This design was run with modified .lib files in place of the original ASAP7 PDK's. Gate delays, capacitances and power were changed (see the excerpt below), so these are not the results of the original ASAP7. The PDK's .lef, .gds and wire RC files are unchanged.

**src/rtl/traffic_light_rx.sv**
```systemverilog
// Receiver for the traffic-light FSM link: rebuilds the light phase locally, drives
// per-lane go/warn levels, and meters a waiting-car queue per lane during green.
module traffic_light_rx #(
    parameter int unsigned WARN_SEC = 3,
    parameter int unsigned GAP_SEC  = 2,
    parameter int unsigned MAX_Q    = 15,
    parameter int unsigned Q_W      = 4
) (
    input  logic           clk,
    input  logic           reset,
    input  logic           tick_sec,
    input  logic           tr_light,
    input  logic           tr_state,
    input  logic           tr_valid,
    input  logic           light_valid,
    input  logic [4:0]     green_left_time,
    input  logic [1:0]     car_arrive,
    output logic [1:0]     lane_go,
    output logic [1:0]     lane_warn,
    output logic [1:0]     car_release,
    output logic [Q_W-1:0] q_count0,
    output logic [Q_W-1:0] q_count1,
    output logic           active_lane,
    output logic [1:0]     phase,
    output logic           proto_err,
    output logic           q_ovf
);

    typedef enum logic [1:0] {
        StIdle  = 2'd0,
        StRed   = 2'd1,
        StGreen = 2'd2,
        StWarn  = 2'd3
    } phase_e;

    localparam int unsigned    G_W      = (GAP_SEC < 2) ? 1 : $clog2(GAP_SEC + 1);
    localparam logic [G_W-1:0] GAP_LOAD = G_W'(GAP_SEC);
    localparam logic [Q_W-1:0] Q_MAX    = Q_W'(MAX_Q);
    localparam logic [4:0]     WARN_T   = 5'(WARN_SEC);

    phase_e                  phase_q, phase_d;
    logic                    lane_q, lane_d;
    logic                    err_d, ovf_d;
    logic                    mm_q, mismatch;
    logic [G_W-1:0]          gap_q, gap_d;
    logic [1:0][Q_W-1:0]     q_q, q_d;
    logic [1:0]              rel_d;

    // Phase tracking and protocol checking.
    always_comb begin
        phase_d  = phase_q;
        lane_d   = lane_q;
        err_d    = proto_err;
        mismatch = 1'b0;
        case (phase_q)
            StRed:          mismatch = tr_light;
            StGreen, StWarn: mismatch = ~tr_light;
            default:        mismatch = 1'b0;
        endcase
        // One-cycle disagreement is expected: the valids trail the light level.
        if (mismatch && mm_q) begin
            err_d = 1'b1;
        end
        if (tr_valid && light_valid) begin
            phase_d = StRed;
            lane_d  = tr_state;
        end else if (light_valid) begin
            if (phase_q == StRed) begin
                phase_d = StGreen;
            end else begin
                err_d = 1'b1;
            end
        end else if (tr_valid) begin
            err_d = 1'b1;
        end else if (phase_q == StGreen && green_left_time <= WARN_T) begin
            phase_d = StWarn;
        end
    end

    // Queue accounting and paced release on the active lane.
    always_comb begin
        rel_d = 2'b00;
        if (phase_q == StGreen && gap_q == '0 && q_q[lane_q] != '0) begin
            rel_d[lane_q] = 1'b1;
        end
        q_d   = q_q;
        ovf_d = q_ovf;
        for (int i = 0; i < 2; i++) begin
            if (car_arrive[i] && !rel_d[i]) begin
                if (q_q[i] == Q_MAX) begin
                    ovf_d = 1'b1;
                end else begin
                    q_d[i] = q_q[i] + Q_W'(1);
                end
            end else if (!car_arrive[i] && rel_d[i]) begin
                q_d[i] = q_q[i] - Q_W'(1);
            end
        end
        gap_d = gap_q;
        if (phase_d == StGreen && phase_q != StGreen) begin
            gap_d = '0;
        end else if (rel_d != 2'b00) begin
            gap_d = GAP_LOAD;
        end else if (phase_q == StGreen && tick_sec && gap_q != '0) begin
            gap_d = gap_q - G_W'(1);
        end
    end

    always_ff @(posedge clk or posedge reset) begin
        if (reset) begin
            phase_q     <= StIdle;
            lane_q      <= 1'b0;
            mm_q        <= 1'b0;
            gap_q       <= '0;
            q_q         <= '0;
            proto_err   <= 1'b0;
            q_ovf       <= 1'b0;
            car_release <= 2'b00;
            lane_go     <= 2'b00;
            lane_warn   <= 2'b00;
        end else begin
            phase_q     <= phase_d;
            lane_q      <= lane_d;
            mm_q        <= mismatch;
            gap_q       <= gap_d;
            q_q         <= q_d;
            proto_err   <= err_d;
            q_ovf       <= ovf_d;
            car_release <= rel_d;
            lane_go     <= (phase_d == StGreen) ? (lane_d ? 2'b10 : 2'b01) : 2'b00;
            lane_warn   <= (phase_d == StWarn)  ? (lane_d ? 2'b10 : 2'b01) : 2'b00;
        end
    end

    assign phase       = phase_q;
    assign active_lane = lane_q;
    assign q_count0    = q_q[0];
    assign q_count1    = q_q[1];

endmodule
```
**config.mk**
```make
export PLATFORM = asap7
export DESIGN_NAME = traffic_light_rx
export DESIGN_NICKNAME = d
export VERILOG_FILES = /design/src/rtl/traffic_light_rx.sv
export SDC_FILE = /design/constraint.sdc
export NUM_CORES = 1
export LEC_CHECK = 0
export ABC_AREA = 0
export BC_NLDM_LIB_FILES = /design/modified/asap7sc7p5t_AO_RVT_FF_nldm_211120.lib /design/modified/asap7sc7p5t_INVBUF_RVT_FF_nldm_220122.lib /design/modified/asap7sc7p5t_OA_RVT_FF_nldm_211120.lib /design/modified/asap7sc7p5t_SIMPLE_RVT_FF_nldm_211120.lib /design/modified/asap7sc7p5t_SEQ_RVT_FF_nldm_220123.lib
export BUFFER_PORTS_ARGS = -buffer_cell BUFx2_ASAP7_75t_R
export CORE_UTILIZATION = 50
export CORNER = BC
export CTS_CLUSTER_DIAMETER = 15
export DETAILED_ROUTE_END_ITERATION = 16
export PLACE_DENSITY_LB_ADDON = 0.25
export SETUP_SLACK_MARGIN = 2.0
export SLEW_MARGIN = 30
export SYNTH_ARGS = -nofsm -noshare
export SYNTH_HDL_FRONTEND = slang
export SYNTH_SLANG_ARGS = --single-unit
```
**constraint.sdc**
```tcl
# times in ps, capacitances in fF
create_clock -name clk -period 180 [get_ports clk]
set_input_delay 36 -clock clk [delete_from_list [all_inputs] [get_ports clk]]
set_output_delay 36 -clock clk [all_outputs]
set_load 3 [all_outputs]
```
**asap7_excerpts/config.mk**
```make
# Excerpt of asap7/config.mk
# A value set with ?= is a default, which the design's own settings replace.
export DONT_USE_CELLS          = *x1p*_ASAP7* *xp*_ASAP7*
export DONT_USE_CELLS          += SDF* ICG*
export PLACE_DENSITY ?= 0.60
export MIN_ROUTING_LAYER       ?= M2
export MIN_CLK_ROUTING_LAYER   ?= M4
export MAX_ROUTING_LAYER       ?= M7
```
**asap7_excerpts/tech.lef**
```lef
# Excerpt of asap7/lef/asap7_tech_1x_201209.lef
LAYER M2
  TYPE ROUTING ;
  DIRECTION HORIZONTAL ;
  WIDTH 0.018 ;
  PITCH 0.045 0.036 ;
END M2
LAYER M3
  TYPE ROUTING ;
  DIRECTION VERTICAL ;
  PITCH 0.036 ;
  WIDTH 0.018 ;
END M3
LAYER M4
  TYPE ROUTING ;
  DIRECTION HORIZONTAL ;
  PITCH 0.048 ;
  WIDTH 0.024 ;
END M4
LAYER M5
  TYPE ROUTING ;
  DIRECTION VERTICAL ;
  PITCH 0.048 ;
  WIDTH 0.024 ;
END M5
LAYER M6
  TYPE ROUTING ;
  DIRECTION HORIZONTAL ;
  PITCH 0.064 ;
  WIDTH 0.032 ;
END M6
LAYER M7
  TYPE ROUTING ;
  DIRECTION VERTICAL ;
  PITCH 0.064 ;
  WIDTH 0.032 ;
  TYPE ROUTING ;
  DIRECTION VERTICAL ;
END M7
# Excerpt of asap7/lef/asap7sc7p5t_28_R_1x_220121a.lef
SITE asap7sc7p5t
  CLASS CORE ;
  SIZE 0.054 BY 0.270 ;
END asap7sc7p5t
```
**asap7_excerpts/setRC.tcl**
```tcl
# Excerpt of asap7/setRC.tcl
# Resistance in kohm and capacitance in fF, per um of wire. Final timing uses extracted values instead.
set_layer_rc -layer M2 -resistance 4.62311E-02 -capacitance 1.84542E-01
set_layer_rc -layer M3 -resistance 3.63251E-02 -capacitance 1.53955E-01
set_layer_rc -layer M4 -resistance 2.03083E-02 -capacitance 1.89434E-01
set_layer_rc -layer M5 -resistance 1.93005E-02 -capacitance 1.71593E-01
set_layer_rc -layer M6 -resistance 1.18619E-02 -capacitance 1.76146E-01
set_layer_rc -layer M7 -resistance 1.25311E-02 -capacitance 1.47030E-01
set_wire_rc -signal -resistance 3.23151E-02 -capacitance 1.73323E-01
set_wire_rc -clock -resistance 5.13971E-02 -capacitance 1.44549E-01
```
**asap7_excerpts/modified/cells.lib**
```liberty
/* Modified .lib (not the original ASAP7 values) */
/* An excerpt, not the whole library; the values are the modified ones that the flow read. Cells:
   for some kinds of gate, the type with the most total area after synthesis of run 1. It also
   covers part of the worst setup path after layout of run 1. Delay tables are given for some arcs
   of that path, cut to the rows and columns near its slews and loads. Of an arc's conditions, only
   those that set its delay on the path are kept. Further tables are examples, with their first few
   index points only. Units and nominal conditions, the same in each file, are given once. Other
   cells, attributes and tables are omitted. */
/* /design/modified/asap7sc7p5t_AO_RVT_FF_nldm_211120.lib (modified) */
library (asap7sc7p5t_AO_RVT_FF_nldm_211120) {
  delay_model : table_lookup;
  capacitive_load_unit (1,ff);
  leakage_power_unit : "1pW";
  time_unit : "1ps";
  voltage_unit : "1V";
  nom_voltage : 0.77;
  lu_table_template (delay_template_7x7_x1) {
    variable_1 : input_net_transition;
    variable_2 : total_output_net_capacitance;
  }
  cell (AO21x1_ASAP7_75t_R) {
    area : 0.08748;
    leakage_power () {
      value : 62.3315;
    }
    pin (Y) {
      direction : output;
      function : "(A1 * A2) + (B)";
    }
    pin (A1) {
      direction : input;
      capacitance : 0.576607;
      rise_capacitance : 0.576607;
      fall_capacitance : 0.568785;
    }
    pin (A2) {
      direction : input;
      capacitance : 0.589781;
      rise_capacitance : 0.589781;
      fall_capacitance : 0.589621;
    }
    pin (B) {
      direction : input;
      capacitance : 0.590051;
      rise_capacitance : 0.582941;
      fall_capacitance : 0.590051;
    }
  }
  cell (AO32x1_ASAP7_75t_R) {
    area : 0.11664;
    pin (Y) {
      direction : output;
      function : "(A1 * A2 * A3) + (B1 * B2)";
      timing () {
        related_pin : "B1";
        timing_sense : positive_unate;
        timing_type : combinational;
        when : "(A1 * A2 * !A3 * B2)";
        cell_rise (delay_template_7x7_x1) {
          index_1 ("5, 10");
          index_2 ("1.44, 2.88");
          values ( \
            "15.6904, 19.4032", \
            "16.878, 20.5946" \
          );
        }
      }
    }
    pin (A1) {
      direction : input;
      capacitance : 0.517018;
      rise_capacitance : 0.512461;
      fall_capacitance : 0.517018;
    }
    pin (A2) {
      direction : input;
      capacitance : 0.436855;
      rise_capacitance : 0.436855;
      fall_capacitance : 0.433741;
    }
    pin (A3) {
      direction : input;
      capacitance : 0.481227;
      rise_capacitance : 0.481227;
      fall_capacitance : 0.477864;
    }
    pin (B1) {
      direction : input;
      capacitance : 0.451895;
      rise_capacitance : 0.451198;
      fall_capacitance : 0.451895;
    }
    pin (B2) {
      direction : input;
      capacitance : 0.412073;
      rise_capacitance : 0.412073;
      fall_capacitance : 0.407298;
    }
  }
}
/* /design/modified/asap7sc7p5t_INVBUF_RVT_FF_nldm_220122.lib (modified) */
library (asap7sc7p5t_INVBUF_RVT_FF_nldm_211120) {
  lu_table_template (delay_template_7x7_x1) {
    variable_1 : input_net_transition;
    variable_2 : total_output_net_capacitance;
  }
  power_lut_template (power_template_7x7_x1) {
    variable_1 : input_transition_time;
    variable_2 : total_output_net_capacitance;
  }
  cell (INVx1_ASAP7_75t_R) {
    area : 0.04374;
    leakage_power () {
      value : 24.4622;
    }
    pin (Y) {
      direction : output;
      function : "!A";
      timing () {
        related_pin : "A";
        timing_sense : negative_unate;
        timing_type : combinational;
        cell_fall (delay_template_7x7_x1) {
          index_1 ("10, 20");
          index_2 ("1.44, 2.88");
          values ( \
            "6.90494, 9.89164", \
            "8.83937, 12.4922" \
          );
        }
      }
      internal_power () {
        related_pin : "A";
        rise_power (power_template_7x7_x1) {
          index_1 ("5, 10, 20");
          index_2 ("0.72, 1.44");
          values ( \
            "0.140503, 0.144705", \
            "0.13528, 0.137809", \
            "0.137104, 0.138092" \
          );
        }
      }
    }
    pin (A) {
      direction : input;
      capacitance : 0.594833;
      rise_capacitance : 0.5948;
      fall_capacitance : 0.594833;
    }
  }
}
/* /design/modified/asap7sc7p5t_OA_RVT_FF_nldm_211120.lib (modified) */
library (asap7sc7p5t_OA_RVT_FF_nldm_211120) {
  lu_table_template (delay_template_7x7_x1) {
    variable_1 : input_net_transition;
    variable_2 : total_output_net_capacitance;
  }
  cell (OA21x2_ASAP7_75t_R) {
    area : 0.10206;
    leakage_power () {
      value : 82.8751;
    }
    pin (Y) {
      direction : output;
      function : "(A1 * B) + (A2 * B)";
      timing () {
        related_pin : "A1";
        timing_sense : positive_unate;
        timing_type : combinational;
        cell_rise (delay_template_7x7_x1) {
          index_1 ("5, 10");
          index_2 ("1.44, 2.88, 5.76");
          values ( \
            "12.6241, 14.6666, 18.1654", \
            "13.8037, 15.8467, 19.3427" \
          );
        }
      }
    }
    pin (A1) {
      direction : input;
      capacitance : 0.618357;
      rise_capacitance : 0.61012;
      fall_capacitance : 0.618357;
    }
    pin (A2) {
      direction : input;
      capacitance : 0.64849;
      rise_capacitance : 0.64849;
      fall_capacitance : 0.648421;
    }
    pin (B) {
      direction : input;
      capacitance : 0.636321;
      rise_capacitance : 0.636321;
      fall_capacitance : 0.629252;
    }
  }
}
/* /design/modified/asap7sc7p5t_SIMPLE_RVT_FF_nldm_211120.lib (modified) */
library (asap7sc7p5t_SIMPLE_RVT_FF_nldm_250407) {
  lu_table_template (delay_template_7x7) {
    variable_1 : input_net_transition;
    variable_2 : total_output_net_capacitance;
  }
  power_lut_template (power_template_7x7) {
    variable_1 : input_transition_time;
    variable_2 : total_output_net_capacitance;
  }
  cell (AND2x2_ASAP7_75t_R) {
    area : 0.08748;
    cell_leakage_power : 83.1644;
    leakage_power () {
      value : 83.1644;
    }
    pin (Y) {
      direction : output;
      function : "(A * B)";
      timing () {
        related_pin : "B";
        timing_sense : positive_unate;
        timing_type : combinational;
        cell_rise (delay_template_7x7) {
          index_1 ("5, 10, 20, 40");
          index_2 ("1.44, 2.88, 5.76");
          values ( \
            "14.8437, 17.4053, 21.8097", \
            "16.3275, 18.8781, 23.2962", \
            "19.0475, 21.5967, 26.0357", \
            "22.644, 25.2447, 29.7353" \
          );
        }
      }
    }
    pin (A) {
      direction : input;
      capacitance : 0.576838;
      rise_capacitance : 0.576838;
      fall_capacitance : 0.565321;
    }
    pin (B) {
      direction : input;
      capacitance : 0.588551;
      rise_capacitance : 0.587662;
      fall_capacitance : 0.588551;
    }
  }
  cell (FAx1_ASAP7_75t_R) {
    area : 0.20412;
    cell_leakage_power : 164.336;
    leakage_power () {
      value : 164.336;
    }
    pin (CON) {
      direction : output;
      function : "(!A * !B) + (!A * !CI) + (!B * !CI)";
      timing () {
        related_pin : "CI";
        timing_sense : negative_unate;
        timing_type : combinational;
        when : "(!A * B)";
        cell_rise (delay_template_7x7) {
          index_1 ("5, 10, 20");
          index_2 ("0.72, 1.44");
          values ( \
            "9.56711, 12.3235", \
            "10.5791, 13.3533", \
            "12.7671, 15.5289" \
          );
        }
      }
    }
    pin (SN) {
      direction : output;
      function : "(A * B * !CI) + (A * !B * CI) + (!A * B * CI) + (!A * !B * !CI)";
    }
    pin (A) {
      direction : input;
      capacitance : 1.85938;
      rise_capacitance : 1.85938;
      fall_capacitance : 1.85767;
    }
    pin (B) {
      direction : input;
      capacitance : 2.0402;
      rise_capacitance : 2.03723;
      fall_capacitance : 2.0402;
    }
    pin (CI) {
      direction : input;
      capacitance : 1.50267;
      rise_capacitance : 1.50063;
      fall_capacitance : 1.50267;
    }
  }
  cell (NAND2x1_ASAP7_75t_R) {
    area : 0.08748;
    cell_leakage_power : 62.7996;
    leakage_power () {
      value : 62.7996;
    }
    pin (Y) {
      direction : output;
      function : "(!A) + (!B)";
      timing () {
        related_pin : "A";
        timing_sense : negative_unate;
        timing_type : combinational;
        cell_rise (delay_template_7x7) {
          index_1 ("5, 10");
          index_2 ("0.72, 1.44, 2.88");
          values ( \
            "6.04885, 7.61062, 10.6465", \
            "7.3273, 8.8984, 11.9549" \
          );
        }
      }
    }
    pin (A) {
      direction : input;
      capacitance : 1.06819;
      rise_capacitance : 1.06819;
      fall_capacitance : 1.03486;
    }
    pin (B) {
      direction : input;
      capacitance : 1.06974;
      rise_capacitance : 1.06815;
      fall_capacitance : 1.06974;
    }
  }
  cell (NOR2x1_ASAP7_75t_R) {
    area : 0.08748;
    cell_leakage_power : 31.1936;
    leakage_power () {
      value : 31.1936;
    }
    pin (Y) {
      direction : output;
      function : "(!A * !B)";
      timing () {
        related_pin : "A";
        timing_sense : negative_unate;
        timing_type : combinational;
        cell_rise (delay_template_7x7) {
          index_1 ("5, 10, 20");
          index_2 ("0.72, 1.44");
          values ( \
            "3.84408, 4.91434", \
            "4.53456, 5.63898", \
            "5.42412, 6.74089" \
          );
        }
      }
      internal_power () {
        related_pin : "B";
        rise_power (power_template_7x7) {
          index_1 ("5, 10, 20");
          index_2 ("0.72, 1.44");
          values ( \
            "0.594433, 0.60817", \
            "0.579159, 0.590551", \
            "0.57646, 0.58224" \
          );
        }
      }
    }
    pin (A) {
      direction : input;
      capacitance : 1.1657;
      rise_capacitance : 1.12644;
      fall_capacitance : 1.1657;
    }
    pin (B) {
      direction : input;
      capacitance : 1.18148;
      rise_capacitance : 1.18148;
      fall_capacitance : 1.17939;
    }
  }
  cell (OR4x1_ASAP7_75t_R) {
    area : 0.10206;
    cell_leakage_power : 89.46;
    leakage_power () {
      value : 89.46;
    }
    pin (Y) {
      direction : output;
      function : "(A) + (B) + (C) + (D)";
    }
    pin (A) {
      direction : input;
      capacitance : 0.545252;
      rise_capacitance : 0.545252;
      fall_capacitance : 0.543965;
    }
    pin (B) {
      direction : input;
      capacitance : 0.509325;
      rise_capacitance : 0.49978;
      fall_capacitance : 0.509325;
    }
    pin (C) {
      direction : input;
      capacitance : 0.508237;
      rise_capacitance : 0.497723;
      fall_capacitance : 0.508237;
    }
    pin (D) {
      direction : input;
      capacitance : 0.523268;
      rise_capacitance : 0.511836;
      fall_capacitance : 0.523268;
    }
  }
  cell (OR5x1_ASAP7_75t_R) {
    area : 0.11664;
    pin (Y) {
      direction : output;
      function : "(A) + (B) + (C) + (D) + (E)";
      timing () {
        related_pin : "D";
        timing_sense : positive_unate;
        timing_type : combinational;
        cell_rise (delay_template_7x7) {
          index_1 ("10, 20");
          index_2 ("0.72, 1.44, 2.88");
          values ( \
            "10.9726, 12.5553, 15.3953", \
            "13.0438, 14.6054, 17.4381" \
          );
        }
      }
    }
    pin (A) {
      direction : input;
      capacitance : 0.470892;
      rise_capacitance : 0.470892;
      fall_capacitance : 0.469312;
    }
    pin (B) {
      direction : input;
      capacitance : 0.433657;
      rise_capacitance : 0.4242;
      fall_capacitance : 0.433657;
    }
    pin (C) {
      direction : input;
      capacitance : 0.431993;
      rise_capacitance : 0.422077;
      fall_capacitance : 0.431993;
    }
    pin (D) {
      direction : input;
      capacitance : 0.43233;
      rise_capacitance : 0.421644;
      fall_capacitance : 0.43233;
    }
    pin (E) {
      direction : input;
      capacitance : 0.466169;
      rise_capacitance : 0.454802;
      fall_capacitance : 0.466169;
    }
  }
  cell (TIEHIx1_ASAP7_75t_R) {
    area : 0.04374;
    cell_leakage_power : 0.743768;
    leakage_power () {
      value : 0.743768;
    }
    pin (H) {
      direction : output;
      function : "1";
    }
  }
  cell (XNOR2x1_ASAP7_75t_R) {
    area : 0.17496;
    cell_leakage_power : 210.876;
    leakage_power () {
      value : 210.876;
    }
    pin (Y) {
      direction : output;
      function : "(A * B) + (!A * !B)";
      timing () {
        related_pin : "B";
        timing_sense : positive_unate;
        timing_type : combinational;
        when : "A";
        cell_rise (delay_template_7x7) {
          index_1 ("10, 20");
          index_2 ("0.72, 1.44, 2.88");
          values ( \
            "13.8752, 15.1871, 17.4245", \
            "15.4422, 16.768, 19.0231" \
          );
        }
      }
    }
    pin (A) {
      direction : input;
      capacitance : 1.44585;
      rise_capacitance : 1.40746;
      fall_capacitance : 1.44585;
    }
    pin (B) {
      direction : input;
      capacitance : 1.46135;
      rise_capacitance : 1.44906;
      fall_capacitance : 1.46135;
    }
  }
}
/* /design/modified/asap7sc7p5t_SEQ_RVT_FF_nldm_220123.lib (modified) */
library (asap7sc7p5t_SEQ_RVT_FF_nldm_220123) {
  lu_table_template (delay_template_7x7) {
    variable_1 : input_net_transition;
    variable_2 : total_output_net_capacitance;
  }
  power_lut_template (passive_power_template_7x1) {
    variable_1 : input_transition_time;
  }
  cell (DFFASRHQNx1_ASAP7_75t_R) {
    area : 0.37908;
    leakage_power () {
      value : 202.111;
    }
    pin (QN) {
      direction : output;
      function : "IQN";
      timing () {
        related_pin : "CLK";
        timing_sense : non_unate;
        timing_type : rising_edge;
        cell_rise (delay_template_7x7) {
          index_1 ("5, 10, 20");
          index_2 ("1.44, 2.88, 5.76, 11.52");
          values ( \
            "22.6664, 25.931, 31.3507, 40.57", \
            "23.5206, 26.7867, 32.2053, 41.4453", \
            "25.0372, 28.303, 33.7233, 42.9598" \
          );
        }
      }
    }
    pin (CLK) {
      direction : input;
      capacitance : 0.477994;
      rise_capacitance : 0.477994;
      fall_capacitance : 0.47781;
      internal_power () {
        when : "(!D * !RESETN * !SETN * !QN)";
        rise_power (passive_power_template_7x1) {
          index_1 ("5, 10, 20");
          values ( \
            "0.3345, 0.32966, 0.324972" \
          );
        }
      }
    }
    pin (D) {
      direction : input;
      capacitance : 0.592258;
      rise_capacitance : 0.592258;
      fall_capacitance : 0.589485;
    }
    pin (RESETN) {
      direction : input;
      capacitance : 0.762764;
      rise_capacitance : 0.762764;
      fall_capacitance : 0.760288;
    }
    pin (SETN) {
      direction : input;
      capacitance : 1.10624;
      rise_capacitance : 1.104;
      fall_capacitance : 1.10624;
    }
    ff (IQN,IQNN) {
      clear : "!SETN";
      clocked_on : "CLK";
      next_state : "!D";
      preset : "!RESETN";
    }
  }
}
```
# results with the modified .lib
# The excerpt's cells in the synthesized netlist of run 1
[synth_cells_by_type]
columns = ["lib_cell", "count", "total_area_um2"]
rows = [
  ["DFFASRHQNx1", 22, 8.340],
  ["INVx1", 35, 1.531],
  ["NOR2x1", 8, 0.700],
  ["AND2x2", 7, 0.612],
  ["AO21x1", 7, 0.612],
  ["OR4x1", 6, 0.612],
  ["FAx1", 2, 0.408],
  ["OA21x2", 4, 0.408],
  ["AO32x1", 3, 0.350],
  ["XNOR2x1", 2, 0.350],
  ["NAND2x1", 3, 0.262],
  ["OR5x1", 1, 0.117],
  ["TIEHIx1", 1, 0.044],
  ["other types (17)", 33, 3.776],
  ["all cells", 134, 18.123],
]

# Worst setup path after layout of run 1, arc by arc
# Extracted parasitics: loads include the wires, and delays are computed at the effective capacitance, not at the whole load.
[layout_launch]
kind = "register to register"
launch_clock_arrival_ps = 20.9
[layout_arcs]
columns = ["lib_cell", "arc", "edges", "wire_delay_in_ps", "in_slew_ps", "fanout", "load_fF", "arc_delay_ps", "out_arrival_ps"]
rows = [
  ["DFFASRHQNx1", "CLK to QN", "rise to rise", 0.0, 17.4, 5, 3.37, 28.7, 49.6],
  ["AND5x1", "E to Y", "rise to rise", 0.5, 17.4, 2, 1.16, 32.6, 82.6],
  ["OR5x1", "D to Y", "rise to rise", 0.1, 14.8, 2, 1.66, 13.9, 96.6],
  ["AND2x2", "B to Y", "rise to rise", 0.2, 9.5, 3, 1.97, 17.1, 113.8],
  ["INVx1", "A to Y", "rise to fall", 0.1, 10.2, 1, 1.59, 7.2, 121.2],
  ["FAx1", "CI to CON", "fall to rise", 0.1, 9.2, 2, 1.31, 12.7, 134.0],
  ["AND2x2", "B to Y", "rise to rise", 0.1, 22.0, 1, 0.51, 17.7, 151.8],
  ["AO32x1", "B1 to Y", "rise to rise", 0.0, 6.1, 1, 1.55, 16.2, 168.0],
  ["XNOR2x1", "B to Y", "rise to rise", 0.1, 11.7, 1, 0.74, 14.2, 182.3],
]
[layout_path_end]
arrival_time_ps = 182.4
t_required_ps = 194.3
path_slack_ps = 11.9

# results with the modified .lib
==> results by group, run 1 <==
Critical path
  • Worst-path fanout max: 5
  • Crit path required time: 194 ps
  • Kind of critical path: reg -> reg
  • Arrival @ worst endpoint: between 150 and 200 ps
  • Flop2flop setup slack: ~12 ps
  • CP endpoint kind: register
  • CP Launch Type: register

Timing
  • Post-route setup slack: about 12 ps
  • Clock Skews: 2.910 ps
  • Setup TNS: 0 ps
  • Period minus WS final: between 150 and 200 ps
  • Fin Hold WS: 26.12 ps
  • Slew Limit Fails: 0
  • Slew margin rel.: 65.76%
  • Final Hold Violating Endpoints: 0
  • RSZ-0062 raised after global routing: no
  • Tcrit/Tclk final: 93.38%
  • Worst-Margin Slew: between 100 and 150 ps
  • Maximum clock rate: 5949 MHz
  • Setup-failing EPs final: 0

Clock network
  • H-tree depth: 1
  • CTS tree: built
  • CTS Buf Count: 3
  • Clk buf depth: 2
  • CTS root buffer: BUFx2
  • Cts hold-fix bufs: 0
  • CTS clk-pin slew, worst paths: around 17 ps
  • Sink Count: 22
  • Post-CTS Setup Bufs: 0
  • CTS resizes: 0
  • Worst-Skew Late Latency: 21 ps

Layout
  • Ant. Diodes: 0
  • Commonest non-fill, non-tap cell in the layout: INVx1
  • Fillers: 203
  • Fin area: 23.20 um2
  • Layout cell share with drive strength beyond 1: 31.61%
  • Finished Layout Cells: between 200 and 250
  • P&R area growth vs syn: 28.00%
  • Most frequent cells in the layout: 35 x INVx1, 33 x BUFx2, 22 x DFFASRHQNx1, 22 x TIEHIx1, 8 x NOR2x1
  • Fin util: between 60% and 70%
  • Final nets: between 200 and 250

Synth
  • Warnings from Yosys: 1
  • Top_reg_cell synth: DFFASRHQNx1
  • Syn Area/Cell: around 0.14 um2
  • Post-synth cell types: 30
  • Synth Register Bits: 22
  • Synth Cell Area: approximately 18 um2
  • Cells after Synth: ~130
  • Fraction of registers with async set/reset: 100.0%
  • Register area share after synthesis: ~46%

Placed design
  • IO Port Bufs: 30
  • Dpl cell area: ~23 um2
  • DP Worst Slack: about 13 ps
  • Dpl hpwl: about 260 um
  • Cells after DPL: approximately 230
  • Routability cong.: between 0.4 and 0.5

Route
  • Routed Antenna Nets: 0
  • # DRC: 0
  • Post-DR wirelength/cell: about 1.3 um
  • Total wire length: ~310 um
  • DR vias: ~1,300
  • Vias/cell: 5.692
  • Iter 0 DRT Violations: 25
  • Drt first pass iters: 4

Floorplanning
  • DIE AREA: 64.32 um2
  • Initial Utilization: roughly 51%
  • DIE HEIGHT: between 8 and 9 um
  • Die W: ~8.0 um
  • Rows: 22
  • Core Box Area: between 30 and 40 um2
  • I/O pin count: 33

GRT
  • Vias in the first global route: approximately 1,300
  • Total gr overflow: 0
  • Pin count of the biggest net entering global routing: 23
  • GR Util All Layers: 6.527%
  • First-pass GRT wire length: around 550 um

Power and ir drop
  • Total power: between 0.8 and 0.9 mW
  • Cell Pwr Density: around 35,000 nW/um2
  • Max rail drop VDD: 0.007809 V
  • Pleak: roughly 11 nW

Min path
  • Hold Crit Class: in -> reg

Outcome
  • Status: finished clean

Job
  • Max_cap viols: 0
logic make-up after synthesis:
family          share of synthesized area, %
compound gates                         14.72
fa+ha+maj                              2.253
other cells                           0.2414
xor+xnor                               3.701
buf+inv                                9.493
flops                                  46.02
simple gates                           23.57
critical path: stages, from the launching register on:
cell and delay (ps):
DFFASRHQNx1 29, AND5x1 33, OR5x1 14, AND2x2 17, INVx1 7, FAx1 13, AND2x2 18, AO32x1 16
XNOR2x1 14
routing by layer:
layer,wire (um),track usage (%),up-vias
M5,15,2.842,0
M4,25,2.329,21
M6,0,0,0
M3,160,14.13,75
M7,0,0,-
M2,109,12.51,732
M1,-,-,521
worst paths after layout:
kind | start | end | depth (start not counted)
max | q_count0[0]$_DFFE_PP0P_ | q_count0[2]$_DFFE_PP0P_ | 8
min | tr_state | active_lane$_DFF_PP0_ | 2
max reg2reg | q_count0[0]$_DFFE_PP0P_ | q_count0[2]$_DFFE_PP0P_ | 8
min reg2reg | q_count1[3]$_DFFE_PP0P_ | q_count1[3]$_DFFE_PP0P_ | 1
max in group asynchronous | reset | phase[1]$_DFF_PP0_ | 2
min in group asynchronous | reset | q_count1[2]$_DFFE_PP0P_ | 2
power by group:
group	internal, mW	leakage [nW]	switching (mW)
Combinational	0.220	8.27	0.204
Sequential	0.239	2.72	0.0643
Clock	0.0373	0.237	0.0555
sequential cells by signal (all words and copies together), names as in the netlist, 2 cells and up:
signal	cells
gap_q	2
q_count1	4
phase	2
q_count0	4
lane_warn	2
lane_go	2
car_release	2
synthesized netlist by cell type (all sizes together), types with 2 or more instances:
| master | count | share of area [%] |
|---|---|---|
| INV | 38 | 9.5 |
| DFFASRHQN | 22 | 46 |
| NOR2 | 8 | 3.9 |
| AND2 | 7 | 3.4 |
| AO21 | 7 | 3.4 |
| AND3 | 6 | 2.9 |
| OR4 | 6 | 3.4 |
| OA21 | 4 | 2.3 |
| OR3 | 4 | 1.9 |
| XNOR2 | 4 | 3.7 |
| AO32 | 3 | 1.9 |
| NAND2 | 3 | 1.4 |
| OAI21 | 3 | 1.9 |
| OR2 | 3 | 1.4 |
| AND5 | 2 | 2.3 |
| AOI21 | 2 | 1.3 |
| FA | 2 | 2.3 |
| OA211 | 2 | 1.3 |
area by class of cell:
class	instances	area (um2)	area share, %
repair buffers	34	2.537	10.94
multi-input cells	73	8.019	34.57
inverters	38	1.720	7.417
clock buffers	4	0.3353	1.446
well taps	44	1.283	5.531
flip-flops and latches	22	8.340	35.95
tie cells	22	0.9623	4.148
(Power assumes the default switching activity.)
==> run 2, diff against run 1 <==
--- a/config.mk
+++ b/config.mk
@@ -12,7 +12,7 @@
 export CORNER = BC
 export CTS_CLUSTER_DIAMETER = 15
 export DETAILED_ROUTE_END_ITERATION = 16
-export PLACE_DENSITY_LB_ADDON = 0.25
+export PLACE_DENSITY = 0.79
 export SETUP_SLACK_MARGIN = 2.0
 export SLEW_MARGIN = 30
 export SYNTH_ARGS = -nofsm -noshare
# results with the modified .lib
==> run 2 against run 1 <==
  * Non-clock buffer count down 1
  * Global-route usage down 0.080 points
  * Sequential power is 2% higher
  * Flip-flop and latch count is the same
  * Clock-buffer cell count down 1
  * Combinational power down 3%
  * Via count increased by 1.5%
  * Core utilization shrank 0.37 points
  * Die area did not move
  * Clock power down 13%
  * Total power decreased by 2.2%
  * Register-to-register slack got worse by 6 ps
  * Critical endpoint unchanged
  * Largest cell class unchanged
  * Highest routed layer unchanged
==> results by group, run 2 (same netlist as run 1, synthesis figures left out) <==
Outcome
  • Status: finished clean

Route
  • Vias/cell: 5.801 (+1.9%)
  • # DRC: 0 (unchanged)
  • Drt first pass iters: 2 (-2)
  • Total wire length: 319 um (+2.2%)
  • Post-DR wirelength/cell: 1.352 um (+2.7%)
  • DR vias: 1,369 (+1.5%)
  • Iter 0 DRT Violations: 10 (-60%)
  • Routed Antenna Nets: 0 (unchanged)

Critical path
  • CP Launch Type: register
  • CP endpoint kind: register
  • Crit path required time: 192 ps (-2 ps)
  • Worst-path fanout max: 6 (+1)
  • Cells on worst reg2reg path: 8 (unchanged)
  • Kind of critical path: reg -> reg
  • R2r endpoint: q_count0[2]$_DFFE_PP0P_
  • Arrival @ worst endpoint: 186 ps (+4 ps)
  • Reg2Reg Launch Point: q_count0[2]$_DFFE_PP0P_
  • Flop2flop setup slack: 6 ps (-6 ps)

Placed design
  • Cells after DPL: 232 (-0.43%)
  • DP Worst Slack: 8.159 ps (-5.312 ps)
  • Routability cong.: 0.5001 (+0.87%)
  • IO Port Bufs: 30 (unchanged)
  • Dpl hpwl: 259.7 um (-0.46%)
  • Dpl cell area: 22.77 um2 (-0.38%)

Floorplanning
  • Rows: 22 (unchanged)
  • Core Box Area: 35.60 um2 (unchanged)
  • DIE AREA: 64.32 um2 (unchanged)
  • Die W: 8.020 um (unchanged)
  • DIE HEIGHT: 8.020 um (unchanged)
  • Initial Utilization: 50.90% (unchanged)
  • I/O pin count: 33 (unchanged)

Clock network
  • Sink Count: 22 (unchanged)
  • CTS tree: built
  • Cts hold-fix bufs: 0 (unchanged)
  • Clk buf depth: 2 (unchanged)
  • Worst-Skew Late Latency: 20 ps (about the same)
  • CTS root buffer: BUFx2
  • H-tree depth: 1 (unchanged)
  • CTS resizes: 0 (unchanged)
  • CTS Buf Count: 3 (unchanged)
  • CTS clk-pin slew, worst paths: 15 ps (-3 ps)
  • Post-CTS Setup Bufs: 0 (unchanged)

Timing
  • Fin Hold WS: 25.93 ps (-0.1874 ps)
  • Maximum clock rate: 5759 MHz (-3.2%)
  • RSZ-0062 raised after global routing: no
  • Clock Skews: 2.274 ps (-0.6363 ps)
  • Final Hold Violating Endpoints: 0 (unchanged)
  • Post-route setup slack: 6.356 ps (-5.558 ps)
  • Setup-failing EPs final: 0 (unchanged)
  • Slew Limit Fails: 0 (unchanged)
  • Setup TNS: 0 ps (unchanged)
  • Worst-Margin Slew: 112.9 ps (+3.327 ps)
  • Slew margin rel.: 64.72% (-1.0 points)
  • Tcrit/Tclk final: 96.47% (+3.1 points)
  • Period minus WS final: 173.6 ps (+5.558 ps)

Layout
  • Most frequent cells in the layout: 35 x INVx1, 33 x BUFx2, 22 x DFFASRHQNx1, 22 x TIEHIx1, 8 x NOR2x1
  • Fillers: 205 (+0.99%)
  • Sequential Area: 8.340 um2 (unchanged)
  • Ant. Diodes: 0 (unchanged)
  • Fin util: 64.78% (-0.37 points)
  • Fin area: 23.07 um2 (-0.57%)
  • P&R area growth vs syn: 27.27%
  • Finished Layout Cells: 236 (-0.42%)
  • Final nets: 209 (-0.48%)
  • Layout cell share with drive strength beyond 1: 31.25% (-0.36 points)
  • Area of the multi-input gates: 8.019 um2 (unchanged)
  • Commonest non-fill, non-tap cell in the layout: INVx1

Power and ir drop
  • Pleak: 11.09 nW (-1.2%)
  • Max rail drop VDD: 0.006895 V (-12%)
  • Cell Pwr Density: 34,770 nW/um2 (-1.7%)
  • Total power: 0.8019 mW (-2.2%)

GRT
  • First-pass GRT wire length: 547 um (-0.73%)
  • Pin count of the biggest net entering global routing: 23 (unchanged)
  • Vias in the first global route: 1,317 (-0.98%)
  • GR Util All Layers: 6.447% (-0.080 points)
  • Total gr overflow: 0 (unchanged)

Job
  • Max_cap viols: 0 (unchanged)

Min path
  • Hold Crit Class: in -> reg
  • Worst Hold Depth: 2 (unchanged)
  • Hold path start: tr_state
  • Hold endpoint: active_lane$_DFF_PP0_
[run 2: changes by cell type in the layout (fill, tap and decap cells not counted), sizes merged]
cell  before  now
BUF       38   36
INV       38   39
[run 2: worst max path at each step]
| stage | startpoint | endpoint |
|---|---|---|
| 2_1_floorplan | active_lane$_DFF_PP0_ | q_count0[2]$_DFFE_PP0P_ |
| 3_3_place_gp | q_count0[2]$_DFFE_PP0P_ | q_count0[2]$_DFFE_PP0P_ |
| 3_5_place_dp | q_count0[2]$_DFFE_PP0P_ | q_count0[2]$_DFFE_PP0P_ |
| 4_1_cts | q_count0[2]$_DFFE_PP0P_ | q_count0[2]$_DFFE_PP0P_ |
| 5_1_grt | q_count0[2]$_DFFE_PP0P_ | q_count0[2]$_DFFE_PP0P_ |
| 6_report | q_count0[2]$_DFFE_PP0P_ | q_count0[2]$_DFFE_PP0P_ |
[run 2: final cells by class]
cell class              count  share of cell area, %
tie cells                  22                  4.172
well taps                  44                  5.563
multi-input cells          73                  34.77
flip-flops and latches     22                  36.16
repair buffers             33                  10.62
clock inverters             1                 0.3161
clock buffers               3                 0.9482
inverters                  38                  7.459
[run 2: where the power goes]
group	internal (mW)	leakage [nW]	total [mW]	switching, mW
combinational	0.214	8.20	0.411	0.197
clock	0.0244	0.172	0.0809	0.0565
sequential	0.239	2.72	0.310	0.0703
[run 2: per-layer routing]
layer  vias to the layer above  global-route usage [%]  routed length (um)
M1                         520                       -                   -
M2                         732                   12.62                 109
M3                          91                   13.78                 165
M4                          26                   1.573                  22
M5                           0                   3.503                  21
M6                           0                       0                   0
M7                           -                       0                   0
[run 2: critical path, cell delays in order (launching register included)]
cell,delay [ps]
DFFASRHQNx1,31
AND5x1,33
OR5x1,15
AND2x2,18
INVx1,7
FAx1,13
AND2x2,18
AO32x1,16
XNOR2x1,14
